===== config.mk =====
export PLATFORM = ihp-sg13g2
export DESIGN_NAME = pix_event_arbiter_rr
export DESIGN_NICKNAME = d
export VERILOG_FILES = /design/src/rtl/pix_event_arbiter_rr.sv
export SDC_FILE = /design/constraint.sdc
export NUM_CORES = 1
export LEC_CHECK = 0
export ABC_AREA = 1
export BUFFER_PORTS_ARGS = -buffer_cell sg13g2_buf_2
export CORE_MARGIN = 30
export CORE_UTILIZATION = 48
export CTS_CLUSTER_DIAMETER = 120
export DETAILED_ROUTE_END_ITERATION = 12
export PLACE_DENSITY = 0.74
export SLEW_MARGIN = 20
export SYNTH_ARGS = -nofsm -noshare
export SYNTH_HDL_FRONTEND = slang
export SYNTH_SLANG_ARGS = --single-unit

===== constraint.sdc =====
create_clock -name clk_i -period 15.5 [get_ports clk_i]
set_clock_uncertainty 0.15 [all_clocks]
set_input_delay 3.1 -clock clk_i [delete_from_list [all_inputs] [get_ports clk_i]]
set_output_delay 3.1 -clock clk_i [all_outputs]
set_load 0.02 [all_outputs]

===== src/rtl/pix_event_arbiter_rr.sv =====
// Pixel event capture with two-level round-robin arbitration (group, then pixel),
// per-group burst quota, timestamped AER words through a valid/ready output FIFO.
module pix_event_arbiter_rr #(
  parameter int ROWS       = 8,
  parameter int COLS       = 8,
  parameter int GRP        = 4,
  parameter int TS_WIDTH   = 16,
  parameter int FIFO_DEPTH = 4,
  parameter int MAX_BURST  = 16,
  localparam int RA = $clog2(ROWS),
  localparam int CA = $clog2(COLS),
  localparam int DW = RA + CA + TS_WIDTH + 1
) (
  input  logic                     clk_i,
  input  logic                     reset_i,
  input  logic [ROWS*COLS*2-1:0]   set_i,
  output logic [ROWS*COLS-1:0]     gnt_o,
  output logic                     grp_release_o,
  output logic [DW-1:0]            data_out_o,
  output logic                     data_valid_o,
  input  logic                     data_ready_i,
  output logic [15:0]              drop_cnt_o,
  output logic                     busy_o
);

  localparam int NPIX = ROWS * COLS;
  localparam int PW   = $clog2(NPIX);
  localparam int GC   = COLS / GRP;
  localparam int NG   = (ROWS / GRP) * GC;
  localparam int PPG  = GRP * GRP;
  localparam int GW   = (NG > 1) ? $clog2(NG) : 1;
  localparam int LW   = (PPG > 1) ? $clog2(PPG) : 1;
  localparam int BW   = $clog2(MAX_BURST + 1);
  localparam int FW   = (FIFO_DEPTH > 1) ? $clog2(FIFO_DEPTH) : 1;
  localparam int CW   = FW + 1;

  typedef enum logic [1:0] {
    ST_IDLE  = 2'd0,
    ST_GSEL  = 2'd1,
    ST_SERVE = 2'd2
  } state_t;

  state_t              state_q, state_d;
  logic [NPIX-1:0]     pend_q, pend_d, pol_q, pol_d;
  logic [GW-1:0]       grp_ptr_q, grp_ptr_d, cur_grp_q, cur_grp_d;
  logic [LW-1:0]       pix_ptr_q [NG];
  logic [LW-1:0]       pix_ptr_d [NG];
  logic [BW-1:0]       burst_q, burst_d;
  logic [TS_WIDTH-1:0] ts_q, ts_d;
  logic [15:0]         drop_q, drop_d;
  logic [DW-1:0]       mem_q [FIFO_DEPTH];
  logic [DW-1:0]       mem_d [FIFO_DEPTH];
  logic [FW-1:0]       wr_q, wr_d, rd_q, rd_d;
  logic [CW-1:0]       cnt_q, cnt_d;

  logic [NG-1:0]       grp_any;
  logic [PPG-1:0]      cur_pend;
  logic                grp_found, pix_found;
  logic [GW-1:0]       sel_grp;
  logic [LW-1:0]       sel_pix;
  logic                fifo_full, fifo_empty, tenure_end, grant_en, push, pop;
  logic [PW-1:0]       gnt_idx;
  logic [NPIX-1:0]     gnt_vec;
  logic [DW-1:0]       gnt_word;

  // Groups and in-group pixels are both numbered in raster order.
  function automatic int pix_of(input int g, input int l);
    return ((g / GC) * GRP + l / GRP) * COLS + (g % GC) * GRP + l % GRP;
  endfunction

  always_comb begin
    int idx;
    idx       = 0;
    grp_any   = {NG{1'b0}};
    cur_pend  = {PPG{1'b0}};
    grp_found = 1'b0;
    sel_grp   = {GW{1'b0}};
    pix_found = 1'b0;
    sel_pix   = {LW{1'b0}};
    for (int g = 0; g < NG; g++) begin
      for (int l = 0; l < PPG; l++) begin
        grp_any[g] = grp_any[g] | pend_q[PW'(pix_of(g, l))];
      end
    end
    for (int l = 0; l < PPG; l++) begin
      cur_pend[l] = pend_q[PW'(pix_of(int'(cur_grp_q), l))];
    end
    for (int i = 0; i < NG; i++) begin
      idx = (int'(grp_ptr_q) + i) % NG;
      if (!grp_found && grp_any[GW'(idx)]) begin
        grp_found = 1'b1;
        sel_grp   = GW'(idx);
      end else begin
        grp_found = grp_found;
      end
    end
    for (int i = 0; i < PPG; i++) begin
      idx = (int'(pix_ptr_q[cur_grp_q]) + i) % PPG;
      if (!pix_found && cur_pend[LW'(idx)]) begin
        pix_found = 1'b1;
        sel_pix   = LW'(idx);
      end else begin
        pix_found = pix_found;
      end
    end
  end

  // Release takes priority over granting; a full FIFO simply stalls the tenure.
  always_comb begin
    fifo_full  = (cnt_q == CW'(FIFO_DEPTH));
    fifo_empty = (cnt_q == {CW{1'b0}});
    tenure_end = (state_q == ST_SERVE) && (!(|cur_pend) || (burst_q == BW'(MAX_BURST)));
    grant_en   = (state_q == ST_SERVE) && !tenure_end && !fifo_full && pix_found;
    gnt_idx    = PW'(pix_of(int'(cur_grp_q), int'(sel_pix)));
    gnt_vec    = {NPIX{1'b0}};
    if (grant_en) begin
      gnt_vec[gnt_idx] = 1'b1;
    end else begin
      gnt_vec = {NPIX{1'b0}};
    end
    gnt_word = {RA'(int'(gnt_idx) / COLS), CA'(int'(gnt_idx) % COLS), ts_q, pol_q[gnt_idx]};
  end

  // A pixel granted this cycle may be re-armed by a new event; others pending drop it.
  always_comb begin
    int ndrop;
    int dsum;
    ndrop  = 0;
    pend_d = pend_q;
    pol_d  = pol_q;
    for (int p = 0; p < NPIX; p++) begin
      if (gnt_vec[p]) begin
        pend_d[p] = |set_i[2*p +: 2];
        pol_d[p]  = (|set_i[2*p +: 2]) ? set_i[2*p] : pol_q[p];
      end else if (pend_q[p]) begin
        if (|set_i[2*p +: 2]) begin
          ndrop = ndrop + 1;
        end else begin
          ndrop = ndrop;
        end
      end else if (|set_i[2*p +: 2]) begin
        pend_d[p] = 1'b1;
        pol_d[p]  = set_i[2*p];
      end else begin
        pend_d[p] = 1'b0;
      end
    end
    dsum   = int'(drop_q) + ndrop;
    drop_d = (dsum > 32'sd65535) ? 16'hFFFF : 16'(dsum);
    ts_d   = ts_q + TS_WIDTH'(1'b1);
  end

  always_comb begin
    state_d   = state_q;
    grp_ptr_d = grp_ptr_q;
    cur_grp_d = cur_grp_q;
    pix_ptr_d = pix_ptr_q;
    burst_d   = burst_q;
    case (state_q)
      ST_IDLE: begin
        if (|pend_d) state_d = ST_GSEL;
        else         state_d = ST_IDLE;
      end
      ST_GSEL: begin
        if (grp_found) begin
          cur_grp_d = sel_grp;
          burst_d   = {BW{1'b0}};
          state_d   = ST_SERVE;
        end else begin
          state_d = ST_IDLE;
        end
      end
      ST_SERVE: begin
        if (tenure_end) begin
          grp_ptr_d = (cur_grp_q == GW'(NG - 1)) ? {GW{1'b0}} : cur_grp_q + GW'(1'b1);
          state_d   = ST_GSEL;
        end else if (grant_en) begin
          pix_ptr_d[cur_grp_q] = (sel_pix == LW'(PPG - 1)) ? {LW{1'b0}} : sel_pix + LW'(1'b1);
          burst_d              = burst_q + BW'(1'b1);
        end else begin
          state_d = ST_SERVE;
        end
      end
      default: state_d = ST_IDLE;
    endcase
  end

  always_comb begin
    push  = grant_en;
    pop   = !fifo_empty && data_ready_i;
    mem_d = mem_q;
    if (push) mem_d[wr_q] = gnt_word;
    else      mem_d[wr_q] = mem_q[wr_q];
    wr_d  = push ? wr_q + FW'(1'b1) : wr_q;
    rd_d  = pop ? rd_q + FW'(1'b1) : rd_q;
    cnt_d = cnt_q + CW'(push) - CW'(pop);
  end

  always_ff @(posedge clk_i) begin
    if (reset_i) begin
      state_q   <= ST_IDLE;
      pend_q    <= {NPIX{1'b0}};
      pol_q     <= {NPIX{1'b0}};
      grp_ptr_q <= {GW{1'b0}};
      cur_grp_q <= {GW{1'b0}};
      for (int g = 0; g < NG; g++) pix_ptr_q[g] <= {LW{1'b0}};
      burst_q   <= {BW{1'b0}};
      ts_q      <= {TS_WIDTH{1'b0}};
      drop_q    <= 16'h0000;
      for (int i = 0; i < FIFO_DEPTH; i++) mem_q[i] <= {DW{1'b0}};
      wr_q      <= {FW{1'b0}};
      rd_q      <= {FW{1'b0}};
      cnt_q     <= {CW{1'b0}};
    end else begin
      state_q   <= state_d;
      pend_q    <= pend_d;
      pol_q     <= pol_d;
      grp_ptr_q <= grp_ptr_d;
      cur_grp_q <= cur_grp_d;
      pix_ptr_q <= pix_ptr_d;
      burst_q   <= burst_d;
      ts_q      <= ts_d;
      drop_q    <= drop_d;
      mem_q     <= mem_d;
      wr_q      <= wr_d;
      rd_q      <= rd_d;
      cnt_q     <= cnt_d;
    end
  end

  assign gnt_o         = gnt_vec;
  assign grp_release_o = tenure_end;
  assign data_out_o    = mem_q[rd_q];
  assign data_valid_o  = !fifo_empty;
  assign drop_cnt_o    = drop_q;
  assign busy_o        = (state_q != ST_IDLE) || !fifo_empty;

endmodule


# After elaboration in Yosys (flattened, before gate mapping)
# Index checks and enable logic that the tools add are counted.
# classes
n_addsub	112
magnitude_cmp	44
eq_ne	74
muxes	758
bitwise_logic	34
n_reduce_logical	124
# ops
operator	count
$mux 32	189
$add 32x2->32 const B	63
$mux 1	482
$bwmux 92	2
$ne 2x2->1 const B	67
$lt 6x8->1 const B	16
$reduce_or 2->1	64
$mux 23	5
$bmux 1 s6	17
$lt 4x6->1 const B	16
$bmux 23 s2	2
$mux 92	1
$mux 4	20
$bmux 1 s4	16
$mux 64	1
$reduce_or 64->1	1
$add 6x2->6 const B	8
$demux 23 s2	1
$add 17x32->32	1
$add 4x4->4 const B	8
$gt 32x17->1 const B	1
$add 6x3->6	5
$or 1x1->1	30
$logic_and 1x1->1	26
46 further kinds	104
# word_totals
ff_bits	286
in_bits	131
output_inout_bits	106
word_cells	1228

# Logic depth before layout (Yosys ltp)
# Gate-level depths: netlist of run 1.
# depth
word_depth	319
mapped_depth	172
mapped_depth_nobuf	161

# Least setup slack after synthesis of run 1
# No wires, ideal clock.
# synth_timing
path_kind	input-to-reg
startpoint	input set_i[0]
endpoint	register drop_q[7], in the netlist drop_cnt_o[7]
setup_ns	0.121
arrival_time_ns	13.075
required_ns	15.229
setup_slack_ns	2.154
path_stages	128
path_buffers	31
path_cell_list	nor2_1 -> inv_1 -> nand3_1 -> nand2_2 -> nand2_1 -> nand2_1 -> nand2_1 -> nand2b_2 -> buf_8 -> nand3_1 -> buf_4 -> nand3_1 -> nand3_1 -> nand3_1 -> nand2_1 -> nand2_2 -> nand3_1 -> buf_8 -> (+92 left out) -> nor2_2 -> nand3_1 -> nand2_2 -> nor2_2 -> o21ai_1 -> nand2_2 -> nand2_2 -> nand2_1 -> nand2_2 -> nand2_2 -> nand2_2 -> nand4_1 -> nor3_2 -> buf_8 -> nand3_1 -> buf_4 -> buf_16 -> a21oi_2
# synth_via
elab_chain_len	259
# synth_lines
item	line_no	rtl
start, declared	16	input logic [ROWS*COLS*2-1:0] set_i,
$reduce_or 2->1 *	136	if (|set_i[2*p +: 2]) begin
$mux 1 *	136	
$mux 1 *	135	end else if (pend_q[p]) begin
$mux 1 *	132	if (gnt_vec[p]) begin
$add 32x2->32	137	ndrop = ndrop + 1;
$mux 32	136	
$mux 32	135	
$mux 32 *	132	
(+243 left out)	n/a	
$mux 32 *	132	
$add 32x2->32	137	
$mux 32	136	
$mux 32	135	
$mux 32 *	132	
$add 17x32->32 *	148	dsum = int'(drop_q) + ndrop;
$gt 32x17->1	149	drop_d = (dsum > 32'sd65535) ? 16'hFFFF : 16'(dsum);
$mux 16 *	149	
end signal, assigned	223	drop_q <= drop_d;
end, declared	50	logic [15:0] drop_q, drop_d;
# Every way passes the cells marked *; elsewhere a longest branch is shown, timed or not.
# A chain may end at the register's enable or synchronous reset.

# Worst setup path after layout of run 1
# layout_timing
startpoint	input set_i[0]
endpoint	register drop_q[6], in the netlist drop_cnt_o[6]
# Same word-level chain as after synthesis.

==> results.toml, run 1 <==
[synthesis]
synth_ff_type = "dfrbpq_1"
yosysSeqAreaShare_pct = 32.6
synthCells = 2966
ys_types = 41
synth_top_area_share_pct = 32.6
ys_ff_latch = 245
avgSynthCellArea_sq_um = 12.4
yosys-top-cells-area = "dfrbpq_1, nand2_1, nand3_1, a21oi_1, o21ai_1"
synth_top_area_cell = "dfrbpq_1"
syn-cell-area_sq_mm = 0.0368
yosys_warnings = 1

[detailed_routing]
wl_mm = 87.9
drt-metal2-wl_mm = 46.0
drt_first_pass_iters = 5
dr_wl_metal4_mm = 5.20
ant_nets = 0
viasPerCell = 6.00
drt_first_iter_violations = 1227
dr_total_vias = 20865
wl_per_cell_um = 25.3
wl_metal3_mm = 36.4
drc = 0

[clock_network]
cts-root-buf = "buf_8"
clk_latency_ps = 310
h-tree-depth = 3
cts_tree = "done"
cts_max_path_buffers = 3
path_clk_slew_ps = 30
cts.sinks = 245
cts_buffers = 40

[worst_setup_path]
cp.required_ps = 15530
path_class = "primary input to register"
path_delay_family = "simple AND/OR/NAND/NOR gates"
cp_slowest_cell = "nand3_1"
path_buf_inv = 13
crit_fanout = 6
endpoint_kind = "register"
cp-start-kind = "primary input"
arrival_ps = 14490
slowest_delay_ps = 270
cpMostUsedCell = "nand3_1"

[sta]
clock.fmax_ghz = 0.0692
slew_headroom_pct = 74.3
tightest_slew_ps = 644
drv_slew = 0
fin_crit_ps = 14460
hold_viol = 0
finalSetupViolations = 0
period_share_pct = 93.3
fin_ws_ps = 1040
fanout_violations = 0

[floorplanning]
die_h_um = 337
die_x_um = 337
core_sq_mm = 0.0763
rows = 73
io_pins = 237
dieArea_sq_mm = 0.114
initial_core_util_pct = 48.3
nWellTaps = 0

[place]
place_area_sq_mm = 0.0387
place.port_buffers = 204
place.gp.congestion = 0.539
pre_cts_slack_ps = -379
dpl.hpwl_mm = 72.6

[global_route]
grt_antenna_before_repair = 0
grt_usage_pct = 9.63
grt_pass1_vias = 19369
grt_max_degree = 9
grt_pass1_wl_mm = 129
overflow = 0

[cells_and_area]
antenna_cells = 0
syn2layout_area_growth_pct = 11.3
num-nets-final = 3608
drive_gt1_share_pct = 13.7
finalInstanceArea_sq_mm = 0.0410

[flow_run]
cap_violations = 0

[hold_path]
hp-class = "register to register"

[run_status]
status = "finished clean"
==> layout make-up <==
type	count	area [sq um]
multi-input cells	2211	20200
tie cells	277	2010
clock inverters	2	12.7
repair buffers	410	3380
clock buffers	41	1660
fillers	4494	35300
flip-flops and latches	245	12000
inverters	292	1740
==> path summary, 6_finish.rpt <==
check | start | end | slack (ps) | cells after the start
max reg2reg | cur_grp_q[0] | drop_cnt_o[6] | 1080 | 124
min | ts_q[0] | ts_q[0] | 150 | 1
min reg2reg | ts_q[0] | ts_q[0] | 150 | 1
max | set_i[0] | drop_cnt_o[6] | 1040 | 102
==> placed cells by master, fill, tap and decap left out, types with 9 or more instances in the layout <==
cell type,Yosys,layout
buf_1,135,191
nor2_1,240,240
a21oi_2,17,17
nand2b_2,9,9
nor4_1,17,17
inv_2,26,27
nand3_1,287,287
tiehi,1,245
inv_1,254,255
dfrbpq_1,245,244
nand2_1,501,499
xnor2_1,81,81
nor2_2,24,24
nor2b_1,41,40
xor2_1,24,24
buf_2,8,218
o21ai_1,240,240
nand2b_1,49,49
buf_16,14,32
nor3_1,89,89
nand4_1,82,82
nand2_2,113,115
buf_8,40,9
a21oi_1,265,265
inv_4,9,9
tielo,1,32
and2_1,9,9
a22oi_1,79,79
==> cells in the mapped netlist, drive strengths merged (24+ instances only) <==
library cell	n
nor2	264
buf	216
inv	292
nand2b	58
dfrbpq	245
xor2	24
nand4	82
nor3	93
a22oi	79
nand2	614
a21oi	282
nor2b	47
xnor2	81
o21ai	240
nand3	287
==> routing by layer <==
layer	global-route usage [%]	share of wire, %	vias up
Metal5	0.103	0.36	-
Metal4	0.217	5.9	23
Metal3	14.6	41	727
Metal2	24.6	52	9369
Metal1	-	-	10746
==> sequential cells by signal, indices dropped and copies added, names as in the netlist <==
register / count
cnt_q: 3
drop_cnt_o: 16
rd_q: 2
grp_ptr_q: 2
ts_q: 16
pol_q: 32
cur_grp_q: 1
pend_q: 64
pix_ptr_q: 8
burst_q: 5
wr_q: 2
state_q: 2
mem_q: 92
==> logic make-up (layout without fill, tap and decap cells) <==
family / count (synthesis) / after routing / synth area share, %
other cells: 2 / 277 / 0.0394
simple gates: 1491 / 1491 / 34.7
buf+inv: 508 / 745 / 12.6
flops: 245 / 245 / 32.6
mux: 2 / 2 / 0.0985
compound gates: 613 / 613 / 15.9
xor+xnor: 105 / 105 / 4.14
==> stage by stage <==
stage	TNS, ps	cells	hold slack (ps)	utilization [%]
floorplan	0	3241	118	-
CTS	0	3410	143	53.0
global placement	0	3360	129	50.8
detailed placement	-2830	3360	136	50.8
finish	0	3478	148	53.7
global route	-4410	3478	176	53.7
==> timing repair <==
item | CTS | global route
hold buffers | 0 | 0
setup buffers | 7 | 68
pin swaps | 4 | 28
resized for setup | 0 | 16
endpoints found under the setup margin | 12 | 16
Power of run 1 is left out: the tool's default activity adds up to more than one toggle a clock period on the data nets, which glitch-free logic cannot reach.
==> inputs of run 2 (changes only) <==
--- a/config.mk
+++ b/config.mk
@@ -6,12 +6,12 @@
 export NUM_CORES = 1
 export LEC_CHECK = 0
 export ABC_AREA = 1
-export BUFFER_PORTS_ARGS = -buffer_cell sg13g2_buf_2
 export CORE_MARGIN = 30
 export CORE_UTILIZATION = 48
 export CTS_CLUSTER_DIAMETER = 120
 export DETAILED_ROUTE_END_ITERATION = 12
-export PLACE_DENSITY = 0.74
+export DONT_BUFFER_PORTS = 1
+export PLACE_DENSITY = 0.7
 export SLEW_MARGIN = 20
 export SYNTH_ARGS = -nofsm -noshare
 export SYNTH_HDL_FRONTEND = slang
==> results.toml, run 2 (synthesis gave the netlist of run 1 again) <==
[run_status]
status = "finished clean"

[cells_and_area]
final_cell_mix = "nand2_1, nand3_1, a21oi_1"
num-nets-final = 3362
final_common_cell = "nand2_1"
n_fill_cell = 4610
antenna_cells = 0
drive_gt1_share_pct = 8.50
regMostFlops = "mem_q"
largest_register_ffs = 92
syn2layout_area_growth_pct = 5.67
utilization_pct = 51.0
reg_top3 = "mem_q x92, pend_q x64, pol_q x32"

[worst_setup_path]
cpMostUsedCell = "nand3_1"
reg2reg_depth = 132
crit_fanout = 6
endpoint_kind = "register"
slowest_delay_ps = 330
path_delay_family = "simple AND/OR/NAND/NOR gates"
reg2reg_from = "cur_grp_q[0]"
startpoint = "set_i[0]"
r2r_end = "drop_cnt_o[14]"
cp.required_ps = 15530
cp-start-kind = "primary input"
path_class = "primary input to register"
reg2reg_slack_ps = 1230
path_buf_inv = 9
arrival_ps = 14300
cp_slowest_cell = "nor2_1"

[global_route]
grt_pass1_wl_mm = 131
grt_pass1_vias = 18635
overflow = 0
grt_max_degree = 160
grt_usage_pct = 9.93
grt_antenna_before_repair = 0

[clock_network]
cts-root-buf = "buf_8"
cts_max_path_buffers = 3
cts_buffers = 41
cts.sinks = 245
clk_latency_ps = 320
h-tree-depth = 3
path_clk_slew_ps = 30
hold_buffers = 0
cts_tree = "done"

[sta]
fin_crit_ps = 14270
fanout_violations = 0
period_share_pct = 92.1
tightest_slew_ps = 576
hold_viol = 0
finalSetupViolations = 0
drv_slew = 0
clock.fmax_ghz = 0.0701
slew_headroom_pct = 77.0
setup_tns_ps = 0

[floorplanning]
rows = 73
io_pins = 237
dieArea_sq_mm = 0.114
nWellTaps = 0
initial_core_util_pct = 48.3
die_x_um = 337
core_sq_mm = 0.0763
die_h_um = 337

[detailed_routing]
wl_mm = 89.8
drt_first_iter_violations = 1302
dr_total_vias = 20453
drt_first_pass_iters = 5
wl_per_cell_um = 27.8
drc = 0
ant_nets = 0
viasPerCell = 6.32

[hold_path]
min_from = "burst_q[4]"
hp-class = "register to register"
hold_end = "burst_q[4]"
min_path_cells = 1

[flow_run]
cap_violations = 0

[place]
place.port_buffers = 0
place.gp.congestion = 0.547
dpl.hpwl_mm = 73.5
## run 2: timing repair
action	CTS	global route
setup endpoints to repair	16	16
gates cloned	0	0
resized for setup	0	11
pin swaps	10	24
setup buffers	8	47
## run 2: metal layers
layer / global-route usage, % / wire (um) / vias up
Metal1: - / - / 10276
Metal2: 25.9 / 47300 / 9282
Metal3: 14.7 / 37000 / 878
Metal4: 0.284 / 5360 / 17
Metal5: 0 / 142 / -
## run 2: worst max path at each step
stage	to	slack, ps	cells past startpoint
floorplan	drop_cnt_o[7]	2150	128
global placement	drop_cnt_o[6]	420	111
detailed placement	drop_cnt_o[3]	-680	111
CTS	drop_cnt_o[4]	130	119
global route	drop_cnt_o[4]	-180	133
finish	drop_cnt_o[14]	1230	109
## run 2: layout make-up
cell class	instances	area, sq um	area share [%]
clock buffer	43	1730	4.45
tie	277	2010	5.16
clock inverter	3	16.3	0.0420
multi-input combinational	2211	20200	51.8
sequential	245	12000	30.8
timing repair buffer	163	1250	3.20
inverter	292	1740	4.47
## run 2: per-stage QoR
step | cells | setup WS (ps) | hold slack (ps) | instance area [sq um]
after floorplan | 3241 | 2150 | 118 | 38800
after CTS | 3187 | 131 | 145 | 38500
after global placement | 3133 | 416 | 138 | 36700
after detailed placement | 3133 | -679 | 138 | 36700
after global routing | 3234 | -185 | 168 | 38900
final | 3234 | 1230 | 143 | 38900
Power of run 2 is left out for the same reason.
==> inputs of run 3 (changes only) <==
--- a/config.mk
+++ b/config.mk
@@ -11,8 +11,10 @@
 export CTS_CLUSTER_DIAMETER = 120
 export DETAILED_ROUTE_END_ITERATION = 12
 export DONT_BUFFER_PORTS = 1
+export GPL_TIMING_DRIVEN = 0
 export PLACE_DENSITY = 0.7
-export SLEW_MARGIN = 20
+export RECOVER_POWER = 25
+export SLEW_MARGIN = 10
 export SYNTH_ARGS = -nofsm -noshare
 export SYNTH_HDL_FRONTEND = slang
 export SYNTH_SLANG_ARGS = --single-unit
==> results.toml, run 3 (synthesis gave the netlist of run 1 again) <==
[clock_network]
cts_tree = "done"
clk_latency_ps = 310
h-tree-depth = 3
hold_buffers = 0
path_clk_slew_ps = 30
cts_buffers = 41
cts_max_path_buffers = 3
cts-root-buf = "buf_8"
cts.sinks = 245

[cells_and_area]
largest_register_ffs = 92
regMostFlops = "mem_q"
antenna_cells = 0
drive_gt1_share_pct = 10.7
reg_top3 = "mem_q x92, pend_q x64, pol_q x32"
utilization_pct = 54.9
final_cell_mix = "nand2_1, buf_1, nand3_1"
num-nets-final = 3583
final_common_cell = "nand2_1"
fin_cells = 3453
syn2layout_area_growth_pct = 13.8

[global_route]
grt_pass1_vias = 20020
grt_pass1_wl_mm = 148
grt_max_degree = 9
overflow = 0
grt_antenna_before_repair = 0
grt_usage_pct = 11.3

[place]
dpl.hpwl_mm = 85.0
place.gp.congestion = 0.530
place_inst = 3333
place.port_buffers = 0

[detailed_routing]
dr_total_vias = 21717
drt_first_pass_iters = 5
drc = 0
wl_mm = 103
viasPerCell = 6.29
ant_nets = 0
drt_first_iter_violations = 1609
wl_per_cell_um = 29.7

[floorplanning]
io_pins = 237
rows = 73
nWellTaps = 0
dieArea_sq_mm = 0.114
die_h_um = 337
initial_core_util_pct = 48.3
core_sq_mm = 0.0763
die_x_um = 337

[sta]
tightest_slew_ps = 588
period_share_pct = 93.4
clock.fmax_ghz = 0.0691
fin_crit_ps = 14470
hold_viol = 0
fanout_violations = 0
holdWs_ps = 151
drv_slew = 0
finalSetupViolations = 0
setup_tns_ps = 0
slew_headroom_pct = 76.6

[worst_setup_path]
crit_fanout = 8
cp.required_ps = 15520
slowest_delay_ps = 210
cp-start-kind = "register"
arrival_ps = 14490
cp_slowest_cell = "nand3_1"
path_class = "register to register"
endpoint_kind = "register"
cpMostUsedCell = "nand3_1"

[flow_run]
cap_violations = 0

[hold_path]
hp-class = "register to register"

[run_status]
status = "finished clean"
[run 3: cell count changes in the layout (fill, tap and decap cells not counted), sizes merged]
cell	delta
buf	+220
inv	-1
[run 3: repair_timing]
| item | 4_1_cts | 5_1_grt |
|---|---|---|
| resized for setup | 0 | 45 |
| endpoints found under the setup margin | 0 | 16 |
| setup buffers | 0 | 76 |
[run 3: critical path, delay by kind of cell, from the launching register on]
| kind | cells | cell delay, ps |
|---|---|---|
| buffers and inverters | 48 | 4750 |
| AND/OR/NAND/NOR | 106 | 8730 |
| flip-flops | 1 | 200 |
| AO/OA/AOI/OAI | 4 | 410 |
[run 3: final cells by class]
type / count / area, sq um
Timing Repair Buffer: 168 / 1350
Inverter: 292 / 1740
Clock inverter: 2 / 18.1
Buffer: 216 / 2850
Tie cell: 277 / 2010
Fill cell: 4482 / 34400
Sequential cell: 245 / 12000
Clock buffer: 42 / 1710
Multi-Input combinational cell: 2211 / 20200
[run 3: path summary, 6_finish.rpt]
path	from	end	slack [ps]	cells after the start
setup / recovery	cur_grp_q[0]	drop_cnt_o[10]	1030	158
hold / removal	burst_q[4]	burst_q[4]	150	1
setup reg to reg	cur_grp_q[0]	drop_cnt_o[10]	1030	158
hold reg to reg	burst_q[4]	burst_q[4]	150	1
[run 3: per-stage QoR]
stage / setup slack [ps] / cell area (sq um)
CTS: 43.0 / 41200
global placement: 1170 / 38800
detailed placement: 190 / 39500
finish: 1030 / 41900
floorplan: 2150 / 38800
global route: -182 / 41900
[run 3: routing by layer]
metal	track usage [%]	vias up	routed length, um
Metal3	17.2	1056	42800
Metal5	0.0784	-	368
Metal4	1.06	34	7910
Metal2	28.1	9905	51500
Metal1	-	10722	-
Power of run 3 is left out for the same reason.
